==> src/rtl/serializador_param_if.sv <==
// Handshake and serial-output bundle for serializador_param.
interface serializador_param_if #(
    parameter int unsigned WIDTH = 8
);
    logic [WIDTH-1:0] in_data;
    logic             in_valid;
    logic             in_ready;
    logic             out_bit;
    logic             out_valid;
    logic             out_sof;
    logic             busy;

    modport master (
        output in_data, in_valid,
        input  in_ready, out_bit, out_valid, out_sof, busy
    );

    modport slave (
        input  in_data, in_valid,
        output in_ready, out_bit, out_valid, out_sof, busy
    );
endinterface

==> src/rtl/serializador_param.sv <==
// Parametrised parallel-to-serial converter with a one-word holding buffer,
// gapless back-to-back streaming and per-word start-of-frame flag.
module serializador_param #(
    parameter int unsigned WIDTH     = 8,
    parameter bit          MSB_FIRST = 1'b1,
    parameter bit          IDLE_VAL  = 1'b0
) (
    input  logic                 clk,
    input  logic                 rst_n,
    serializador_param_if.slave  bus
);
    localparam int unsigned CW = (WIDTH > 1) ? $clog2(WIDTH) : 1;

    typedef enum logic {IDLE, SHIFT} state_t;

    state_t           state_q, state_d;
    logic [WIDTH-1:0] hold_q, hold_d;
    logic [WIDTH-1:0] sh_q, sh_d;
    logic             hold_full_q, hold_full_d;
    logic [CW-1:0]    cnt_q, cnt_d;
    logic             out_bit_q, out_bit_d;
    logic             out_valid_q, out_valid_d;
    logic             out_sof_q, out_sof_d;

    logic             ready;
    logic             accept;
    logic             retire;
    logic             reload;
    logic             first_bit;
    logic [CW-1:0]    idx;
    logic             cur_bit;

    assign ready  = rst_n && !hold_full_q;
    assign accept = bus.in_valid && ready;
    // cnt wraps to 0 on the last-bit edge, so cnt==0 inside SHIFT marks the retire edge
    assign retire = (state_q == SHIFT) && (cnt_q == '0);
    assign reload = hold_full_q && ((state_q == IDLE) || retire);

    assign first_bit = MSB_FIRST ? hold_q[WIDTH-1] : hold_q[0];
    assign idx       = MSB_FIRST ? (CW'(WIDTH - 1) - cnt_q) : cnt_q;
    assign cur_bit   = sh_q[idx];

    // State register
    always_ff @(posedge clk or negedge rst_n) begin
        if (!rst_n) state_q <= IDLE;
        else        state_q <= state_d;
    end

    // Next-state logic
    always_comb begin
        state_d = state_q;
        case (state_q)
            IDLE:    if (hold_full_q) state_d = SHIFT;
            SHIFT:   if (retire && !hold_full_q) state_d = IDLE;
            default: state_d = IDLE;
        endcase
    end

    // Next values for datapath and registered outputs
    always_comb begin
        hold_d      = hold_q;
        hold_full_d = hold_full_q;
        sh_d        = sh_q;
        cnt_d       = cnt_q;
        out_bit_d   = IDLE_VAL;
        out_valid_d = 1'b0;
        out_sof_d   = 1'b0;

        if (accept) begin
            hold_d      = bus.in_data;
            hold_full_d = 1'b1;
        end

        if (reload) begin
            sh_d        = hold_q;
            hold_full_d = 1'b0;
            out_bit_d   = first_bit;
            out_valid_d = 1'b1;
            out_sof_d   = 1'b1;
            cnt_d       = CW'(1);
        end else if (state_q == SHIFT) begin
            if (retire) begin
                cnt_d = '0;
            end else begin
                out_bit_d   = cur_bit;
                out_valid_d = 1'b1;
                cnt_d       = (cnt_q == CW'(WIDTH - 1)) ? '0 : cnt_q + CW'(1);
            end
        end
    end

    // Datapath and output registers
    always_ff @(posedge clk or negedge rst_n) begin
        if (!rst_n) begin
            hold_q      <= '0;
            hold_full_q <= 1'b0;
            sh_q        <= '0;
            cnt_q       <= '0;
            out_bit_q   <= IDLE_VAL;
            out_valid_q <= 1'b0;
            out_sof_q   <= 1'b0;
        end else begin
            hold_q      <= hold_d;
            hold_full_q <= hold_full_d;
            sh_q        <= sh_d;
            cnt_q       <= cnt_d;
            out_bit_q   <= out_bit_d;
            out_valid_q <= out_valid_d;
            out_sof_q   <= out_sof_d;
        end
    end

    assign bus.in_ready  = ready;
    assign bus.out_bit   = out_bit_q;
    assign bus.out_valid = out_valid_q;
    assign bus.out_sof   = out_sof_q;
    assign bus.busy      = (state_q == SHIFT) || hold_full_q;

endmodule

==> src/flat_wrapper.sv <==
// flat-port wrapper written by rule: the top's interface ports become plain ports
module serializador_param_flat 
#(
    parameter int unsigned WIDTH     = 8,
    parameter bit          MSB_FIRST = 1'b1,
    parameter bit          IDLE_VAL  = 1'b0
)
  (clk, rst_n, bus_in_data, bus_in_valid, bus_in_ready, bus_out_bit, bus_out_valid, bus_out_sof, bus_busy);
  serializador_param_if #(.WIDTH(WIDTH)) bus_i ();
  input  logic clk;
  input  logic rst_n;
  input wire logic [$bits(bus_i.in_data)-1:0] bus_in_data;
  input wire logic [$bits(bus_i.in_valid)-1:0] bus_in_valid;
  output wire logic [$bits(bus_i.in_ready)-1:0] bus_in_ready;
  output wire logic [$bits(bus_i.out_bit)-1:0] bus_out_bit;
  output wire logic [$bits(bus_i.out_valid)-1:0] bus_out_valid;
  output wire logic [$bits(bus_i.out_sof)-1:0] bus_out_sof;
  output wire logic [$bits(bus_i.busy)-1:0] bus_busy;
  assign bus_i.in_data = bus_in_data;
  assign bus_i.in_valid = bus_in_valid;
  assign bus_in_ready = bus_i.in_ready;
  assign bus_out_bit = bus_i.out_bit;
  assign bus_out_valid = bus_i.out_valid;
  assign bus_out_sof = bus_i.out_sof;
  assign bus_busy = bus_i.busy;
  serializador_param #(.WIDTH(WIDTH), .MSB_FIRST(MSB_FIRST), .IDLE_VAL(IDLE_VAL)) u_core (.clk(clk), .rst_n(rst_n), .bus(bus_i));
endmodule
==> config.mk <==
export PLATFORM = ihp-sg13g2
export DESIGN_NAME = serializador_param_flat
export DESIGN_NICKNAME = d
export VERILOG_FILES = /design/src/rtl/serializador_param_if.sv /design/src/rtl/serializador_param.sv /design/src/flat_wrapper.sv
export SDC_FILE = /design/constraint.sdc
export NUM_CORES = 1
export LEC_CHECK = 0
export BUFFER_PORTS_ARGS = -buffer_cell sg13g2_buf_2
export CORE_UTILIZATION = 30
export CTS_CLUSTER_DIAMETER = 120
export DETAILED_ROUTE_END_ITERATION = 7
export PLACE_DENSITY_LB_ADDON = 0.1
export SLEW_MARGIN = 0
export SYNTH_ARGS = -nofsm -noshare
export SYNTH_HDL_FRONTEND = slang
export SYNTH_SLANG_ARGS = --single-unit
==> constraint.sdc <==
create_clock -name clk -period 1.4 [get_ports clk]
set_clock_uncertainty 0.15 [all_clocks]
set_input_delay 0.14 -clock clk [delete_from_list [all_inputs] [get_ports clk]]
set_output_delay 0.14 -clock clk [all_outputs]
set_load 0.1 [all_outputs]
==> results of run 1 <==
==> flip-flops by register name, indices dropped and copies added (netlist names) <==
register / count
u_core.hold_q: 8
u_core.sh_q: 7
u_core.cnt_q: 3
u_core.bus.out_bit: 1
u_core.bus.out_sof: 1
u_core.bus.out_valid: 1
u_core.hold_full_q: 1
==> final cells by class <==
| cell class | instances | area [sq um] |
|---|---|---|
| clock buffer | 5 | 72.6 |
| multi-input combinational | 44 | 568 |
| fill | 338 | 3340 |
| timing repair buffer | 29 | 312 |
| sequential | 22 | 1080 |
| clock inverter | 2 | 10.9 |
| inverter | 5 | 27.2 |
==> metrics by stage <==
stage	hold WS [ps]	cell area, sq um	power (W)	worst slack (ps)
6_report	39.0	2070	0.00242	187
5_1_grt	48.4	2070	0.00256	124
3_3_place_gp	158	1850	0.00216	204
4_1_cts	41.3	2070	0.00245	186
2_1_floorplan	87.0	1730	0.00204	72.0
3_5_place_dp	160	1850	0.00216	189
==> final timing paths <==
| kind | from | endpoint |
|---|---|---|
| max | u_core.cnt_q[0]$_DFFE_PN0P_ | u_core.sh_q[2]$_DFFE_PN0P_ |
| min | bus_in_valid | u_core.hold_full_q$_DFFE_PN0P_ |
| max reg2reg | u_core.cnt_q[0]$_DFFE_PN0P_ | u_core.sh_q[2]$_DFFE_PN0P_ |
| min reg2reg | u_core.hold_q[4]$_DFFE_PN0P_ | u_core.hold_q[4]$_DFFE_PN0P_ |
| max in group asynchronous | rst_n | u_core.hold_q[6]$_DFFE_PN0P_ |
| min in group asynchronous | rst_n | u_core.sh_q[1]$_DFFE_PN0P_ |
==> report_power, final <==
group          total [W]  internal (W)  switching [W]
Clock           0.000268      0.000136       0.000132
Combinational   0.000734      0.000342       0.000392
Sequential       0.00141       0.00128       0.000131
Total            0.00242       0.00176       0.000654
==> kinds of logic (layout without fill, tap and decap cells) <==
kind of cell           after synthesis  count (layout)  share of synthesized area [%]
DFF                                 22              22                           62.6
and+or+nand+nor                     17              17                           8.96
buffers and inverters                8              41                           4.64
AOI/OAI and AO/OA                   10              10                           5.90
muxes                               17              17                           17.9
==> cell usage after synthesis <==
library cell	number	area share (%)
nor2b_1	3	1.6
buf_4	2	1.7
and4_1	1	0.84
nand2b_1	1	0.53
buf_8	1	1.4
nand4_1	1	0.63
mux2_1	17	18
a21oi_1	2	1.1
dfrbpq_1	22	63
nor4_1	1	0.63
nor2_1	3	1.3
a22oi_1	2	1.3
nand2_1	3	1.3
and2_1	2	1.1
a21o_1	2	1.5
or2_1	1	0.53
inv_1	5	1.6
o21ai_1	4	2.1
nand2_2	1	0.63
==> worst register-to-register path, delay by kind of cell (launching register included) <==
kind	cells	stage delay, ps
flops	1	230
simple gates	2	270
compound gates	1	110
mux	1	180
buf+inv	1	150
==> per-layer routing <==
layer / vias to the layer above / GRT usage, % / wire (microns)
Metal5: - / 0 / 0
Metal4: 0 / 0 / 0
Metal3: 0 / 5.87 / 1270
Metal2: 253 / 8.01 / 1250
Metal1: 339 / - / -
==> reports/metrics.csv, run 1 <==
stage,metric,value,unit
run_status,outcome,"finished, final reports clean",
sta,hold_violations,0,
sta,relSlewSlack,91.0,%
synthesis,ys_warn_count,1,
clocking,cts_setup_buffers,0,
critical_path,crit_arrival,1140,ps
sta,drv_fanout,0,
placed_design,numPortBuffers,15,
clocking,root_buffer,buf_4,
sta,tightest_slew,227,ps
clocking,cts_buffers,5,
critical_path,slowest_delay,230,ps
placed_design,dp.final_hpwl,1910,microns
detailed_routing,postRouteAntennaNets,0,
die,start_util,31.8,%
final_layout,num-nets-final,118,
die,die_area,12300,sq um
clocking,postCtsHoldBufs,8,
clocking,clock-sinks,22,
synthesis,synth-seq-cells,22,
critical_path,reg2reg_slack,190,ps
clocking,cts_tree,built,
detailed_routing,drc_errors,0,
detailed_routing,wire_per_inst,23.6,microns
critical_path,worstPathCellList,or2_1 -> o21ai_1 -> and2_1 -> buf_2 -> mux2_1,
critical_path,worstPathMaxFanout,8,
critical_path,reg2regPathDepth,5,
critical_path,crit_family,simple AND/OR/NAND/NOR gates,
clocking,ctsHtreeMaxLevel,2,
job,maxCapViolations,0,
die,io_pins,16,
detailed_routing,via_count,592,
sta,max_freq,0.824,GHz
synthesis,ys_types,19,
synthesis,synthCells,74,
die,die_x,111,microns
die,num_rows,19,
global_routing,grt_overflow,0,
global_routing,grt_pass1_wl,4270,microns
pwr,p_leak,221,nW
final_layout,instances_no_fill,107,
global_routing,grt_pass1_vias,663,
pwr,power.density,1170,nW/um^2
final_layout,final_core_util,38.2,%
critical_path,critical_path_depth,5,
critical_path,endpoint_kind,flip-flop,
synthesis,syn_avg_cell_area,23.3,sq um
critical_path,critPathKind,reg -> reg,
final_layout,layout_common_cells,"22 x dfrbpq_1, 17 x mux2_1, 16 x buf_2",
sta,fin_setup_tns,0,ps
final_layout,final_common_cell,dfrbpq_1,
synthesis,yosysSeqAreaShare,62.6,%
pwr,ir_drop,6.36,mV
detailed_routing,drt-total-wl,2520,microns
synthesis,synth.cell_area,1720,sq um
critical_path,crit_buf_inv,1,
clocking,post_cts_resized,0,
detailed_routing,drt-vias-per-instance,5.53,
sta,rsz0062_at_grt,no,
placed_design,place_congestion,0.455,
sta,report.final.slew_viol_count,0,
die,die_h,111,microns
hold_path,min_path_type,in -> reg,
clocking,path_clk_slew,40,ps
global_routing,grt_max_degree,9,
placed_design,dp_cells,92,
sta,period_share,86.6,%
detailed_routing,drt_iter0_markers,38,
detailed_routing,dr.pass1.iters,3,
synthesis,synth_nets,85,
global_routing,grt.total_usage,3.41,%
final_layout,area_growth_syn_to_layout,20.1,%
die,core_area,5410,sq um
critical_path,cp_slowest_cell,dfrbpq_1,
critical_path,critPathRequiredTime,1320,ps
sta,fin_crit,1210,ps
critical_path,startpoint_type,flip-flop,
global_routing,antenna_found_initial,0,
hold_path,hold_path_depth,3,
clocking,clock_latency,190,ps
die,nWellTaps,0,
final_layout,antenna_cells,0,
clocking,clock_path_buffers,2,
final_layout,final_layout_size_suffix_gt1_share,21.5,%
sta,setup_viol,0,
(Power assumes the default switching activity.)
==> run 2, diff against run 1 <==
--- a/config.mk
+++ b/config.mk
@@ -7,6 +7,7 @@
 export LEC_CHECK = 0
 export BUFFER_PORTS_ARGS = -buffer_cell sg13g2_buf_2
 export CORE_UTILIZATION = 30
+export CTS_BUF_LIST = sg13g2_buf_8
 export CTS_CLUSTER_DIAMETER = 120
 export DETAILED_ROUTE_END_ITERATION = 7
 export PLACE_DENSITY_LB_ADDON = 0.1
==> run 2 against run 1 <==
Net effect:
- combinational power decreased by 2%
- via count decreased by 3.4%
- non-clock buffer count decreased by 8
- sequential share of layout area increased by 2.2 points
- utilization decreased by 1.6 points
- power increased by 6.1%
- critical path type unchanged
==> reports/metrics.csv, run 2 (synthesis gave the netlist of run 1 again) <==
stage,metric,value,unit,change
run_status,outcome,"finished, final reports clean",,
placed_design,numPortBuffers,15,,unchanged
critical_path,critPathRequiredTime,1270,ps,-50 ps
global_routing,grt_overflow,0,,unchanged
sta,fin_ws,197,ps,+9.97 ps
sta,relSlewSlack,90.9,%,about the same
sta,fin_setup_tns,0,ps,unchanged
clocking,clock_path_buffers,2,,unchanged
clocking,path_clk_slew,30,ps,about the same
die,core_area,5410,sq um,unchanged
placed_design,dp.final_hpwl,1910,microns,unchanged
detailed_routing,drt-vias-per-instance,5.78,,+4.4%
detailed_routing,drt_iter0_markers,24,,-37%
sta,setup_viol,0,,unchanged
final_layout,top_register,u_core.hold_q,,
detailed_routing,drt-total-wl,2520,microns,unchanged
job,maxCapViolations,0,,unchanged
pwr,p_total,0.00256,W,+6.1%
clocking,postCtsHoldBufs,0,,-8
die,num_rows,19,,unchanged
sta,hold_violations,0,,unchanged
clocking,ctsHtreeMaxLevel,2,,unchanged
sta,max_freq,0.831,GHz,+0.83%
final_layout,num-nets-final,110,,-6.8%
detailed_routing,wire_per_inst,25.5,microns,+8.1%
placed_design,place_area,1850,sq um,unchanged
hold_path,min_path_type,in -> reg,,
global_routing,antenna_found_initial,0,,unchanged
sta,fin_crit,1200,ps,-9.97 ps
critical_path,worstPathMaxFanout,8,,unchanged
final_layout,instances_no_fill,99,,-7.5%
die,die_h,111,microns,unchanged
die,io_pins,16,,unchanged
clocking,root_buffer,buf_8,,
detailed_routing,postRouteAntennaNets,0,,unchanged
placed_design,dp_cells,92,,unchanged
final_layout,final_common_cell,dfrbpq_1,,
final_layout,stdcell_area,1980,sq um,-4.1%
sta,rsz0062_at_grt,no,,
final_layout,reg_top3,"u_core.hold_q (8), u_core.sh_q (7), u_core.cnt_q (3)",,
detailed_routing,via_count,572,,-3.4%
final_layout,layout_common_cells,"22 x dfrbpq_1, 17 x mux2_1, 16 x buf_2",,
placed_design,dp_slack,189,ps,unchanged
global_routing,grt_pass1_vias,639,,-3.6%
detailed_routing,dr.pass1.iters,4,,+1
sta,drv_fanout,0,,unchanged
final_layout,antenna_cells,0,,unchanged
global_routing,grt.total_usage,3.32,%,-0.084 points
die,die_area,12300,sq um,unchanged
die,start_util,31.8,%,unchanged
final_layout,area_growth_syn_to_layout,15.2,%,
sta,report.final.slew_viol_count,0,,unchanged
clocking,post_cts_resized,0,,unchanged
sta,tightest_slew,228,ps,+1.82 ps
clocking,clock_latency,140,ps,-50 ps
critical_path,crit_arrival,1080,ps,-60 ps
placed_design,place_congestion,0.455,,unchanged
pwr,ir_drop,5.80,mV,-8.8%
detailed_routing,drc_errors,0,,unchanged
pwr,power.density,1290,nW/um^2,+11%
critical_path,critPathKind,reg -> reg,,
clocking,cts_tree,built,,
final_layout,final_layout_size_suffix_gt1_share,23.2,%,+1.7 points
clocking,clock-sinks,22,,unchanged
final_layout,largest_register_ffs,8,,unchanged
global_routing,grt_pass1_wl,4140,microns,-3.0%
pwr,p_leak,225,nW,+1.7%
die,nWellTaps,0,,unchanged
global_routing,grt_max_degree,9,,unchanged
clocking,cts_setup_buffers,0,,unchanged
critical_path,startpoint_type,flip-flop,,
clocking,cts_buffers,5,,unchanged
die,die_x,111,microns,unchanged
sta,period_share,85.9,%,-0.71 points
critical_path,endpoint_kind,flip-flop,,
[run 2: area by class of cell]
class                           count  area (sq um)
Fill cell                         344          3430
Clock inverter                      2          10.9
Clock buffer                        5           118
Timing Repair Buffer               21           181
Multi-Input combinational cell     44           568
Inverter                            5          27.2
Sequential cell                    22          1080
[run 2: path summary, 6_finish.rpt]
path | startpoint | end | slack [ps] | depth (start not counted)
max | u_core.cnt_q[0]$_DFFE_PN0P_ | u_core.sh_q[2]$_DFFE_PN0P_ | 200 | 5
min | bus_in_data[4] | u_core.hold_q[4]$_DFFE_PN0P_ | 40 | 2
max reg2reg | u_core.cnt_q[0]$_DFFE_PN0P_ | u_core.sh_q[2]$_DFFE_PN0P_ | 200 | 5
min reg2reg | u_core.sh_q[4]$_DFFE_PN0P_ | u_core.sh_q[4]$_DFFE_PN0P_ | 160 | 1
max in group asynchronous | rst_n | u_core.hold_q[0]$_DFFE_PN0P_ | 560 | 3
min in group asynchronous | rst_n | u_core.sh_q[2]$_DFFE_PN0P_ | 270 | 2
[run 2: per-layer routing]
metal	wire length, microns	vias to the layer above	track usage (%)
Metal5	0	-	0
Metal4	8	0	0
Metal3	1260	4	5.37
Metal2	1250	247	8.28
Metal1	-	321	-
[run 2: per-stage QoR]
step / util (%) / hold slack (ps)
6_report: 36.6 / 40.2
3_3_place_gp: 34.3 / 158
2_1_floorplan: - / 87.0
4_1_cts: 36.6 / 32.6
5_1_grt: 36.6 / 32.9
3_5_place_dp: 34.3 / 160
[run 2: power by group]
group          total [W]  switching [W]  internal [W]
Sequential       0.00142       0.000131       0.00129
Combinational   0.000720       0.000390      0.000331
Clock           0.000425       0.000158      0.000267
Total            0.00256       0.000679       0.00188
[run 2: worst max-delay path, cell delays in order, from the launching register on]
cell      delay [ps]
dfrbpq_1         220
or2_1            140
o21ai_1          110
and2_1           130
buf_2            150
mux2_1           180
==> run 3, diff against run 2 <==
--- a/config.mk
+++ b/config.mk
@@ -11,6 +11,7 @@
 export CTS_CLUSTER_DIAMETER = 120
 export DETAILED_ROUTE_END_ITERATION = 7
 export PLACE_DENSITY_LB_ADDON = 0.1
+export REMOVE_ABC_BUFFERS = 1
 export SLEW_MARGIN = 0
 export SYNTH_ARGS = -nofsm -noshare
 export SYNTH_HDL_FRONTEND = slang
==> run 3 against run 2 <==
Net effect:
- maximum frequency is 0.47% higher
- final cell count stayed put
- via count is 1.7% higher
- critical path depth stayed put
- power is 0.37% lower
- hold slack better by 1.7 ps
- sequential power hardly changed
- utilization is 0.067 points lower
- non-clock buffer count stayed put
- die area stayed put
- cell area is 0.18% lower
- sequential share of layout area is 0.10 points higher
- highest routed layer unchanged
==> reports/metrics.csv, run 3 (synthesis gave the netlist of run 1 again) <==
stage,metric,value,unit,change
run_status,outcome,"finished, final reports clean",,
final_layout,stdcell_area,1980,sq um,-0.18%
detailed_routing,via_count,582,,+1.7%
global_routing,grt_max_degree,9,,unchanged
global_routing,grt.total_usage,3.11,%,-0.21 points
global_routing,grt_pass1_vias,655,,+2.5%
final_layout,largest_register_ffs,8,,unchanged
clocking,cts_buffers,5,,unchanged
final_layout,final_layout_size_suffix_gt1_share,22.2,%,-1.0 points
global_routing,antenna_found_initial,0,,unchanged
die,die_x,111,microns,unchanged
placed_design,numPortBuffers,15,,unchanged
clocking,ctsHtreeMaxLevel,2,,unchanged
sta,drv_fanout,0,,unchanged
critical_path,endpoint_kind,flip-flop,,
detailed_routing,postRouteAntennaNets,0,,unchanged
pwr,power.density,1290,nW/um^2,-0.19%
final_layout,antenna_cells,0,,unchanged
clocking,clock_latency,140,ps,about the same
die,die_area,12300,sq um,unchanged
final_layout,reg_top3,"u_core.hold_q (8), u_core.sh_q (7), u_core.cnt_q (3)",,
placed_design,dp.final_hpwl,1860,microns,-2.4%
sta,setup_viol,0,,unchanged
sta,hold_violations,0,,unchanged
job,maxCapViolations,0,,unchanged
critical_path,crit_buf_inv,1,,unchanged
detailed_routing,drc_errors,0,,unchanged
clocking,clock_path_buffers,2,,unchanged
pwr,p_leak,223,nW,-0.92%
sta,tightest_slew,225,ps,-3.89 ps
clocking,cts_tree,built,,
clocking,cts_setup_buffers,0,,unchanged
sta,max_freq,0.835,GHz,+0.47%
sta,period_share,85.5,%,-0.40 points
sta,report.final.slew_viol_count,0,,unchanged
clocking,clock-sinks,22,,unchanged
die,die_h,111,microns,unchanged
clocking,path_clk_slew,30,ps,about the same
critical_path,crit_arrival,1070,ps,about the same
hold_path,min_path_type,in -> reg,,
sta,rsz0062_at_grt,no,,
critical_path,worstPathMaxFanout,8,,unchanged
critical_path,worstPathCellList,or2_1 -> o21ai_1 -> and2_1 -> buf_2 -> mux2_1,,
detailed_routing,drt_iter0_markers,17,,-29%
detailed_routing,drt-total-wl,2430,microns,-3.8%
die,nWellTaps,0,,unchanged
placed_design,place_congestion,0.455,,unchanged
critical_path,slowest_delay,220,ps,about the same
sta,fin_crit,1200,ps,-5.64 ps
critical_path,startpoint_type,flip-flop,,
global_routing,grt_pass1_wl,4020,microns,-2.8%
critical_path,critPathRequiredTime,1270,ps,about the same
detailed_routing,drt-vias-per-instance,5.88,,+1.7%
critical_path,crit_family,simple AND/OR/NAND/NOR gates,,
sta,relSlewSlack,91.0,%,+0.16 points
pwr,ir_drop,5.41,mV,-6.7%
sta,fin_setup_tns,0,ps,unchanged
sta,fin_ws,203,ps,+5.64 ps
final_layout,num-nets-final,110,,unchanged
clocking,root_buffer,buf_8,,
die,core_area,5410,sq um,unchanged
final_layout,layout_common_cells,"22 x dfrbpq_1, 17 x mux2_1, 16 x buf_2",,
critical_path,critPathKind,reg -> reg,,
detailed_routing,wire_per_inst,24.5,microns,-3.8%
final_layout,final_common_cell,dfrbpq_1,,
clocking,postCtsHoldBufs,0,,unchanged
placed_design,place_area,1850,sq um,-0.20%
critical_path,cp_slowest_cell,dfrbpq_1,,
final_layout,top_register,u_core.hold_q,,
die,io_pins,16,,unchanged
clocking,post_cts_resized,0,,unchanged
detailed_routing,dr.pass1.iters,4,,unchanged
final_layout,area_growth_syn_to_layout,15.0,%,
die,start_util,31.8,%,unchanged
global_routing,grt_overflow,0,,unchanged
placed_design,dp_slack,200,ps,+11.6 ps
die,num_rows,19,,unchanged
==> run 3: changes by cell type in the layout (fill, tap and decap cells not counted) <==
cell     delta
nor2b_1     +1
nor2b_2     -1
==> run 3: final timing paths <==
check                                        startpoint                            to  slack (ps)  cells after the start
setup reg to reg            u_core.cnt_q[0]$_DFFE_PN0P_    u_core.sh_q[6]$_DFFE_PN0P_         200                      5
min in group asynchronous                         rst_n    u_core.sh_q[6]$_DFFE_PN0P_          70                      1
hold / removal                           bus_in_data[5]  u_core.hold_q[5]$_DFFE_PN0P_          40                      2
setup / recovery            u_core.cnt_q[0]$_DFFE_PN0P_    u_core.sh_q[6]$_DFFE_PN0P_         200                      5
max in group asynchronous                         rst_n  u_core.hold_q[0]$_DFFE_PN0P_         600                      3
hold reg to reg            u_core.hold_q[5]$_DFFE_PN0P_    u_core.sh_q[5]$_DFFE_PN0P_         160                      1
==> run 3: layout make-up <==
cell class,instances,area (sq um)
Clock inverter,2,10.9
Timing Repair Buffer,21,181
Sequential cell,22,1080
Fill cell,353,3430
Inverter,5,27.2
Clock buffer,5,118
Multi-Input combinational cell,44,564
==> run 3: report_power, final <==
part	internal, W	switching, W
clock	0.000267	0.000153
sequential	0.00129	0.000133
combinational	0.000329	0.000384
==> run 3: per-stage QoR <==
step	utilization [%]	hold slack [ps]	total power, W	std cells
after floorplan	-	87.0	0.00198	71
after global placement	34.2	160	0.00216	92
after detailed placement	34.2	160	0.00215	92
after CTS	36.6	35.2	0.00258	99
after global routing	36.6	35.7	0.00268	99
final	36.6	41.8	0.00255	99
==> run 3: worst register-to-register path, delay by kind of cell (launching register included) <==
kind | cells | stage delay (ps)
buffers and inverters | 1 | 140
AOI/OAI and AO/OA | 1 | 110
DFF | 1 | 220
and+or+nand+nor | 2 | 280
muxes | 1 | 180
==> run 3: routing by layer <==
layer	routed length, microns	global-route usage (%)
Metal3	1160	5.34
Metal5	0	0
Metal2	1250	7.34
Metal4	18	0
